## src/rtl/mem_port_arbiter.sv

```systemverilog
// mem_port_arbiter: round-robin arbiter giving one core per cycle a load or store on a single memory port,
// with a fixed-latency, in-order load-return pipeline.
module mem_port_arbiter #(
    parameter int NCORES = 4,
    parameter int RD_LAT = 2
) (
    input  logic                 clk,
    input  logic                 rst_n,
    input  logic [NCORES-1:0]    req_ld,
    input  logic [NCORES-1:0]    req_st,
    input  logic [NCORES*16-1:0] req_addr,
    input  logic [NCORES*16-1:0] req_wdata,
    output logic [NCORES-1:0]    gnt,
    output logic                 gnt_st,
    output logic [NCORES-1:0]    rd_valid,
    output logic [15:0]          rd_data,
    output logic                 mem_en,
    output logic                 mem_we,
    output logic [15:0]          mem_addr,
    output logic [15:0]          mem_wdata,
    input  logic [15:0]          mem_rdata
);
    localparam int IW = (NCORES > 1) ? $clog2(NCORES) : 1;

    logic [IW-1:0]     rr_q, rr_d, win, idx;
    logic [NCORES-1:0] st_done_q, st_done_d, st_eff, pend, ld_gnt;
    logic              found, is_st;
    logic [RD_LAT-1:0] pv_q;
    logic [IW-1:0]     pid_q [RD_LAT];

    // A core whose store was already granted while its load is still held competes only with the load.
    assign st_eff = req_st & ~st_done_q;
    assign pend   = rst_n ? (req_ld | st_eff) : '0;

    always_comb begin
        found = 1'b0;
        win   = '0;
        idx   = '0;
        for (int i = 0; i < NCORES; i++) begin
            idx = IW'((int'(rr_q) + i) % NCORES);
            if (!found && pend[idx]) begin
                found = 1'b1;
                win   = idx;
            end
        end
    end

    always_comb begin
        is_st     = found && st_eff[win];
        gnt       = found ? (NCORES'(1) << win) : '0;
        gnt_st    = is_st;
        ld_gnt    = (found && !is_st) ? gnt : '0;
        mem_en    = found;
        mem_we    = is_st;
        mem_addr  = found ? req_addr[int'(win)*16 +: 16] : '0;
        mem_wdata = is_st ? req_wdata[int'(win)*16 +: 16] : '0;
        rr_d      = found ? ((int'(win) == NCORES-1) ? '0 : win + 1'b1) : rr_q;
        st_done_d = (st_done_q | (is_st ? gnt : '0)) & ~ld_gnt & req_ld & req_st;
        rd_valid  = pv_q[RD_LAT-1] ? (NCORES'(1) << pid_q[RD_LAT-1]) : '0;
        rd_data   = pv_q[RD_LAT-1] ? mem_rdata : '0;
    end

    always_ff @(posedge clk or negedge rst_n) begin
        if (!rst_n) begin
            rr_q      <= '0;
            st_done_q <= '0;
            pv_q      <= '0;
            for (int i = 0; i < RD_LAT; i++) pid_q[i] <= '0;
        end else begin
            rr_q      <= rr_d;
            st_done_q <= st_done_d;
            pv_q[0]   <= found && !is_st;
            pid_q[0]  <= win;
            for (int i = 1; i < RD_LAT; i++) begin
                pv_q[i]  <= pv_q[i-1];
                pid_q[i] <= pid_q[i-1];
            end
        end
    end
endmodule
```

## config.mk

```make
export PLATFORM = asap7
export DESIGN_NAME = mem_port_arbiter
export DESIGN_NICKNAME = d
export VERILOG_FILES = /design/src/rtl/mem_port_arbiter.sv
export SDC_FILE = /design/constraint.sdc
export NUM_CORES = 1
export LEC_CHECK = 0
export BUFFER_PORTS_ARGS = -buffer_cell BUFx4_ASAP7_75t_R
export CAP_MARGIN = 20
export CORE_ASPECT_RATIO = 0.6
export CORE_MARGIN = 1
export CORE_UTILIZATION = 44
export CORNER = TC
export CTS_CLUSTER_DIAMETER = 10
export DETAILED_ROUTE_END_ITERATION = 16
export GPL_TIMING_DRIVEN = 1
export PLACE_DENSITY = 0.84
export SLEW_MARGIN = 10
export SYNTH_ARGS = -nofsm -noshare
export SYNTH_HDL_FRONTEND = slang
export SYNTH_SLANG_ARGS = --single-unit
```

## constraint.sdc

```tcl
# times in ps, capacitances in fF
create_clock -name clk -period 520 [get_ports clk]
set_clock_uncertainty 20 [all_clocks]
set_input_delay 104 -clock clk [delete_from_list [all_inputs] [get_ports clk]]
set_output_delay 104 -clock clk [all_outputs]
set_load 1 [all_outputs]
```

==> impl_metrics.json, run 1 <==
{
  "status": "finished with violations",
  "violations": "setup timing",
  "cts_buffers": 3,
  "critPathLaunchType": "input pin",
  "cp_max_fo": 51,
  "avgViaCountPerCell": 7.37,
  "wl_mm": 1.30,
  "synth.avg_cell_area_sq_um": 0.125,
  "setup_slack_ps": -5.46,
  "n_antenna_cell": 0,
  "synth-adder-area-share_pct": 0,
  "r2r_setup_slack_ps": 159,
  "ff2ff_path_depth": 8,
  "drt_iter0_markers": 151,
  "dp_hpwl_mm": 1.06,
  "p_int_mw": 0.180,
  "drive_gt1_share_pct": 66.5,
  "clock-sinks": 12,
  "grt.total_usage_pct": 11.7,
  "htree_num_levels": 1,
  "maxCapViolCount": 0,
  "cts_buffer_depth": 2,
  "ys_ff_latch": 12,
  "firstDrtPassIters": 4,
  "hold_end": "pid_q[0]$_DFF_PN0_",
  "seq_power_share_pct": 10.7,
  "rr_startpoint": "st_done_q[0]$_DFF_PN0_",
  "leakage_nw": 58.9,
  "hold_depth": 1,
  "ios": 213,
  "first_global_vias": 3885,
  "placedInstanceArea_sq_um": 61.0,
  "hp-class": "reg -> reg",
  "final_nets": 677,
  "switching_share_pct": 37.0,
  "insertion_delay_ps": 49,
  "place_congestion": 0.629,
  "syn-cell-area_sq_um": 37.8,
  "crit_required_ps": 396,
  "ant_nets": 0,
  "synth_comb_area_leader": "compound AO/OA/AOI/OAI gates",
  "final_common_cell": "BUFx4",
  "synth-compound-area-share_pct": 50.3,
  "p_switching_mw": 0.106,
  "dieArea_sq_um": 128,
  "area_growth_pct": 65.3,
  "drv_slew": 0,
  "hold_ws_ps": 26.0,
  "clkTransAtPathRegs_ps": 17,
  "finalHoldViolCount": 0,
  "critPathKind": "in -> out",
  "yosysUniqueCellTypes": 31,
  "fin_area_sq_um": 62.5,
  "slew_headroom_pct": 64.3,
  "peakVddDrop_uv": 1520,
  "num_rows": 26,
  "ys_warn_count": 1,
  "end_kind": "primary output",
  "finalSetupViolations": 10,
  "synth-simple-area-share_pct": 27.9,
  "ys_seq_area_share_pct": 12.0,
  "start_util_pct": 45.2,
  "worst_slew_pin_slew_ps": 114,
  "min_period_over_period_pct": 101,
  "avgRoutedWirePerCell_um": 2.27,
  "mostFrequentLayoutCells": "212 x BUFx4, 70 x AND3x1, 38 x AO21x1",
  "syn_inst": 303,
  "arrival_ps": 401,
  "r2r-end": "st_done_q[2]$_DFF_PN0_",
  "core_sq_um": 83.8,
  "min_period_ps": 525,
  "max_freq_mhz": 1900,
  "power.density_mw_per_mm2": 4570,
  "grt_pass1_wl_mm": 1.97,
  "die_w_um": 14.0,
  "numPortBuffers": 212,
  "dp.cells": 563,
  "min-delay-start": "pid_q[2]$_DFF_PN0_",
  "clock_power_share_pct": 9.2,
  "fin_cells": 574,
  "synthXorXnorAreaFrac_pct": 0,
  "combPwrFrac_pct": 80.2,
  "nFillCells": 425,
  "vias": 4231,
  "grt_max_degree": 59,
  "ctsRootBufferMaster": "BUFx4",
  "hold_buffers": 0,
  "drc": 0,
  "die_h_um": 9.18,
  "cts_tree": "done",
  "rsz0062_at_grt": "yes",
  "grt-ovfl-total": 0,
  "fin_util_pct": 74.6
}
-- synth_stat cells --
master        n  area share [%]
AND3x1       70              16
AO21x1       38             8.8
AO211x2      32              20
BUFx2        29             5.6
AND2x2       23             5.3
OA211x2      16             4.9
OA221x2      16             9.9
DFFASRHQNx1  12              12
INVx1        11             1.3
OR3x1         9             2.1
AOI21x1       6             1.8
OAI21x1       6             1.8
AND4x1        5             1.3
BUFx3         5             1.2
OA21x2        5             1.3
BUFx6f        3             1.2
NOR2x1        2            0.46
OA31x2        2             1.2
AND5x1        1            0.31
AO221x2       1            0.42
AO32x1        1            0.31
BUFx4f        1            0.31
INVx4         1            0.23
NAND2x1       1            0.23
NAND2x2       1            0.39
NAND3x1       1            0.42
NOR2x2        1            0.39
OR2x2         1            0.23
OR3x2         1            0.27
OR4x1         1            0.27
TIEHIx1       1            0.12
-- per-stage QoR --
step | total power, mW | setup WS (ps) | TNS, ps
final | 0.286 | -5.46 | -34.6
after global routing | 0.296 | -1.48 | -3.47
after CTS | 0.279 | 2.93 | 0
after detailed placement | 0.252 | 3.60 | 0
after global placement | 0.251 | 6.63 | 0
after floorplan | 0.167 | 44.8 | 0
-- worst max path at each step --
| stage | start | end | slack (ps) | cells after the start |
|---|---|---|---|---|
| floorplan | req_ld[2] | mem_we | 45 | 9 |
| global placement | rst_n | mem_addr[14] | 7 | 9 |
| detailed placement | rst_n | mem_addr[11] | 4 | 9 |
| CTS | st_done_q[0]$_DFF_PN0_ | mem_addr[1] | 3 | 8 |
| global route | st_done_q[0]$_DFF_PN0_ | mem_addr[8] | -1 | 8 |
| finish | rst_n | mem_wdata[2] | -5 | 9 |
-- worst max-delay path, stage by stage --
cell and delay [ps]:
BUFx4 32, INVx1 18, OR3x1 30, AO221x2 47
NAND2x2 29, BUFx12f 30, AO211x2 41, OA221x2 21
BUFx4 23
-- power groups by stage --
| stage | Clock [mW] | Sequential (mW) | Combinational [mW] |
|---|---|---|---|
| finish | 0.0262 | 0.0305 | 0.229 |
| global placement | 0 | 0.0317 | 0.219 |
| floorplan | 0 | 0.0297 | 0.137 |
| detailed placement | 0 | 0.0318 | 0.221 |
| CTS | 0.0262 | 0.0313 | 0.221 |
| global route | 0.0276 | 0.0307 | 0.237 |
-- cell type report --
cell class	instances	area [sq um]	share of cell area [%]
Timing Repair Buffer	241	25.2	40.3
Inverter	12	0.583	0.933
Clock buffer	4	0.481	0.769
Tap cell	52	1.52	2.42
Sequential cell	12	4.55	7.27
Multi-Input combinational cell	241	29.7	47.4
Tie cell	12	0.525	0.839
-- flip-flops by register name (all words and copies together), names as in the netlist --
| name | flops |
|---|---|
| pid_q | 4 |
| pv_q | 2 |
| rr_q | 2 |
| st_done_q | 4 |
-- cells by family (layout without fill, tap and decap cells) --
logic type | Yosys count | count (layout)
compound gates | 123 | 124
simple gates | 117 | 117
other cells | 1 | 12
flops | 12 | 12
buf+inv | 50 | 257
-- timing repair --
item,in CTS,in global routing
setup buffers,0,6
setup endpoints to repair,0,36
resized for setup,0,14
-- routing by layer --
layer	routed length [um]	vias to the layer above	share of wire, %	track usage (%)
M7	0	-	0	0
M4	270	105	21	8.01
M6	0	0	0	0
M3	509	427	39	18.8
M2	427	2109	33	26.5
M1	-	1590	-	-
M5	92	0	7.1	4.66
Power figures use the tool's default switching activity.
==> run 2, diff against run 1 <==
==> constraint.sdc (replaced) <==
# times in ps, capacitances in fF
create_clock -name clk -period 550 [get_ports clk]
set_clock_uncertainty 20 [all_clocks]
set_input_delay 110 -clock clk [delete_from_list [all_inputs] [get_ports clk]]
set_output_delay 110 -clock clk [all_outputs]
set_load 1 [all_outputs]
==> impl_metrics.json, run 2 (synthesis results as in run 1) <==
{
  "status": "finished, final reports clean",
  "wl_mm": 1.29,
  "cts_tree": "done",
  "critPathKind": "in -> out",
  "max_freq_mhz": 1830,
  "grt.total_usage_pct": 11.9,
  "hold_end": "pv_q[1]$_DFF_PN0_",
  "cts_buffer_depth": 2,
  "hp-class": "reg -> reg",
  "avgRoutedWirePerCell_um": 2.32,
  "area_growth_pct": 60.2,
  "drc": 0,
  "setup_tns_ps": 0,
  "avgViaCountPerCell": 7.45,
  "r2r_setup_slack_ps": 196,
  "hold_depth": 1,
  "start_util_pct": 45.2,
  "htree_num_levels": 1,
  "mostFrequentLayoutCells": "215 x BUFx4, 70 x AND3x1, 38 x AO21x1",
  "min-delay-start": "pv_q[0]$_DFF_PN0_",
  "firstDrtPassIters": 3,
  "n_antenna_cell": 0,
  "drive_gt1_share_pct": 65.2,
  "vias": 4157,
  "finalHoldViolCount": 0,
  "end_kind": "primary output",
  "power.density_mw_per_mm2": 4260,
  "top_regs": "pid_q x4, st_done_q x4",
  "ant_nets": 0,
  "min_period_over_period_pct": 99.3,
  "min_period_ps": 546,
  "die_h_um": 9.18,
  "cp_max_fo": 70,
  "dieArea_sq_um": 128,
  "maxCapViolCount": 0,
  "grt_pass1_wl_mm": 1.96,
  "peakVddDrop_uv": 1280,
  "fin_util_pct": 72.3,
  "ctsRootBufferMaster": "BUFx4",
  "slew_headroom_pct": 64.1,
  "core_sq_um": 83.8,
  "ff2ff_path_depth": 8,
  "insertion_delay_ps": 49,
  "hold_buffers": 0,
  "finalSetupViolations": 0,
  "grt-ovfl-total": 0,
  "crit_required_ps": 420,
  "place_congestion": 0.627,
  "final_common_cell": "BUFx4",
  "clock-sinks": 12,
  "clkTransAtPathRegs_ps": 16,
  "final_nets": 661,
  "grt_max_degree": 71,
  "ios": 213,
  "leakage_nw": 55.7,
  "drt_iter0_markers": 120,
  "dp_hpwl_mm": 1.05,
  "critPathLaunchType": "input pin",
  "r2r-end": "st_done_q[0]$_DFF_PN0_",
  "die_w_um": 14.0,
  "numPortBuffers": 212,
  "rsz0062_at_grt": "no",
  "worst_slew_pin_slew_ps": 115,
  "rr_startpoint": "st_done_q[2]$_DFF_PN0_",
  "drv_slew": 0,
  "first_global_vias": 3825,
  "num_rows": 26,
  "cts_buffers": 3,
  "arrival_ps": 416
}
-- run 2: cell type report --
cell class                      count  area, sq um
Clock buffer                        4        0.481
Fill cell                         451         23.2
Sequential cell                    12         4.55
Tap cell                           52         1.52
Multi-Input combinational cell    240         29.6
Inverter                           12        0.569
Tie cell                           12        0.525
Timing Repair Buffer              226         23.4
-- run 2: critical path: stages --
cell	delay, ps
BUFx4	25
AO21x1	33
AO32x1	42
NOR2x2	22
NAND2x2	18
BUFx12f	30
AO21x1	42
OA221x2	32
BUFx4	26
-- run 2: worst max path at each step --
stage	startpoint	endpoint	depth (start not counted)
3_3_place_gp	rst_n	mem_wdata[10]	9
2_1_floorplan	req_ld[2]	mem_we	9
5_1_grt	st_done_q[1]$_DFF_PN0_	mem_wdata[12]	8
4_1_cts	rst_n	mem_addr[14]	9
3_5_place_dp	rst_n	mem_wdata[12]	9
6_report	req_st[1]	mem_wdata[7]	9
-- run 2: metal layers --
layer	wire (um)	track usage (%)	up-vias	part of all wire, %
M1	-	-	1556	-
M7	0	0	-	0
M5	95	4.85	0	7.3
M2	385	24.6	2048	30
M3	502	18.9	446	39
M6	0	0	0	0
M4	310	10.6	107	24
-- run 2: power breakdown --
| part | internal (mW) | total, mW | switching, mW |
|---|---|---|---|
| sequential | 0.0248 | 0.0295 | 0.00475 |
| clock | 0.0158 | 0.0245 | 0.00863 |
| combinational | 0.121 | 0.204 | 0.0835 |
-- run 2: per-stage QoR --
step	total power, mW	worst slack (ps)	instances	hold WS [ps]	cell area (sq um)
after floorplan	0.158	62.8	314	26.6	38.3
after global placement	0.230	4.56	551	27.9	59.7
after detailed placement	0.232	-1.84	551	27.9	59.7
after CTS	0.258	10.8	557	27.6	60.4
after global routing	0.267	12.8	558	28.2	60.6
final	0.258	3.83	558	27.2	60.6
-- run 2: timing repair --
item / 4_1_cts / 5_1_grt
gates resized for setup: 0 / 1
pin swaps: 0 / 2
setup buffers: 2 / 1
endpoints found under the hold margin: 0 / 0
cloned: 0 / 0
endpoints found under the setup margin: 1 / 16
==> run 3, diff against run 2 <==
--- a/config.mk
+++ b/config.mk
@@ -9,12 +9,11 @@
 export CAP_MARGIN = 20
 export CORE_ASPECT_RATIO = 0.6
 export CORE_MARGIN = 1
-export CORE_UTILIZATION = 44
+export CORE_UTILIZATION = 25
 export CORNER = TC
 export CTS_CLUSTER_DIAMETER = 10
 export DETAILED_ROUTE_END_ITERATION = 16
 export GPL_TIMING_DRIVEN = 1
-export PLACE_DENSITY = 0.84
 export SLEW_MARGIN = 10
 export SYNTH_ARGS = -nofsm -noshare
 export SYNTH_HDL_FRONTEND = slang
==> impl_metrics.json, run 3 (synthesis results as in run 1) <==
{
  "drive_gt1_share_pct": 65.4,
  "first_global_vias": 3921,
  "cts_buffers": 3,
  "postCtsSetupBuffers": 0,
  "register_area_sq_um": 4.55,
  "dieArea_sq_um": 206,
  "drc": 0,
  "peakVddDrop_uv": 1130,
  "hold_buffers": 0,
  "crit_required_ps": 420,
  "hp-class": "reg -> reg",
  "htree_num_levels": 1,
  "finalHoldViolCount": 0,
  "placedInstanceArea_sq_um": 60.7,
  "fin_area_sq_um": 61.2,
  "fin_util_pct": 42.1,
  "max_freq_mhz": 1860,
  "grt_pass1_wl_mm": 2.10,
  "leakage_nw": 55.8,
  "start_util_pct": 26.0,
  "die_h_um": 11.5,
  "vias": 4154,
  "finalSetupViolations": 0,
  "maxCapViolCount": 0,
  "clkTransAtPathRegs_ps": 18,
  "min_period_ps": 538,
  "dp.cells": 573,
  "ctsRootBufferMaster": "BUFx4",
  "num_rows": 34,
  "top_regs": "pid_q x4, st_done_q x4",
  "worst_slew_pin_slew_ps": 114,
  "insertion_delay_ps": 50,
  "cp_max_fo": 17,
  "grt-ovfl-total": 0,
  "grt_max_degree": 38,
  "avgViaCountPerCell": 7.20,
  "core_sq_um": 145,
  "critPathKind": "in -> out",
  "drt_iter0_markers": 111,
  "wl_mm": 1.40,
  "hold_ws_ps": 26.5,
  "slew_headroom_pct": 64.5,
  "mostFrequentLayoutCells": "215 x BUFx4, 70 x AND3x1, 38 x AO21x1",
  "total_power_mw": 0.261,
  "final_nets": 664,
  "cts_tree": "done",
  "final_common_cell": "BUFx4",
  "multiInputGateArea_sq_um": 29.6,
  "fin_cells": 577,
  "cts_resized": 0,
  "firstDrtPassIters": 2,
  "rsz0062_at_grt": "no",
  "cts_buffer_depth": 2,
  "ios": 213,
  "area_growth_pct": 61.8,
  "nFillCells": 704,
  "end_kind": "primary output",
  "die_w_um": 17.9,
  "clock-sinks": 12,
  "grt.total_usage_pct": 7.85,
  "numPortBuffers": 212,
  "critPathLaunchType": "input pin",
  "drv_slew": 0,
  "n_antenna_cell": 0,
  "power.density_mw_per_mm2": 4260,
  "setup_slack_ps": 12.1,
  "place_congestion": 0.556,
  "status": "finished, final reports clean",
  "setup_tns_ps": 0,
  "ant_nets": 0,
  "pre_cts_ws_ps": 15.9,
  "dp_hpwl_mm": 1.13,
  "min_period_over_period_pct": 97.8,
  "avgRoutedWirePerCell_um": 2.42,
  "arrival_ps": 408
}
run 3: cell count changes in the layout (fill, tap and decap cells not counted):
cell     before  now
BUFx3         7   10
BUFx12f       1    0
BUFx6f        6    7
run 3: per-layer routing:
metal / wire, um / up-vias / GRT usage (%) / part of all wire (%)
M6: 0 / 0 / 0 / 0
M3: 515 / 399 / 12.1 / 37
M5: 93 / 0 / 2.75 / 6.6
M4: 258 / 98 / 5.74 / 18
M7: 0 / - / 0 / 0
M1: - / 1562 / - / -
M2: 531 / 2095 / 18.5 / 38
run 3: path summary, 6_finish.rpt:
| check | from | end | slack, ps | cells past startpoint |
|---|---|---|---|---|
| max in group asynchronous | rst_n | st_done_q[2]$_DFF_PN0_ | 426 | 2 |
| worst max register to register | st_done_q[2]$_DFF_PN0_ | st_done_q[0]$_DFF_PN0_ | 195 | 8 |
| worst max-delay path | req_st[3] | mem_wdata[10] | 12 | 8 |
| worst min-delay path | pid_q[3]$_DFF_PN0_ | pid_q[1]$_DFF_PN0_ | 27 | 1 |
| min in group asynchronous | rst_n | st_done_q[1]$_DFF_PN0_ | 39 | 1 |
| worst min register to register | pid_q[3]$_DFF_PN0_ | pid_q[1]$_DFF_PN0_ | 27 | 1 |
run 3: cell type report:
class | count | area share [%]
clock buffer | 4 | 0.786
inverter | 12 | 0.929
multi-input combinational | 240 | 48.3
sequential | 12 | 7.43
tap | 68 | 3.24
tie | 12 | 0.858
timing repair buffer | 229 | 38.4
run 3: critical path, cell delays in order:
cell,delay (ps)
BUFx4,23
AO21x1,35
OR3x1,39
AO21x1,26
AND5x1,30
OA21x2,50
OA221x2,54
BUFx4,27
run 3: where the power goes:
| part | internal [mW] | leakage, nW | switching, mW | total (mW) |
|---|---|---|---|---|
| clock network | 0.0159 | 0.597 | 0.00917 | 0.0250 |
| logic | 0.121 | 53.2 | 0.0848 | 0.206 |
| registers | 0.0247 | 1.96 | 0.00466 | 0.0294 |
| total | 0.162 | 55.8 | 0.0987 | 0.261 |
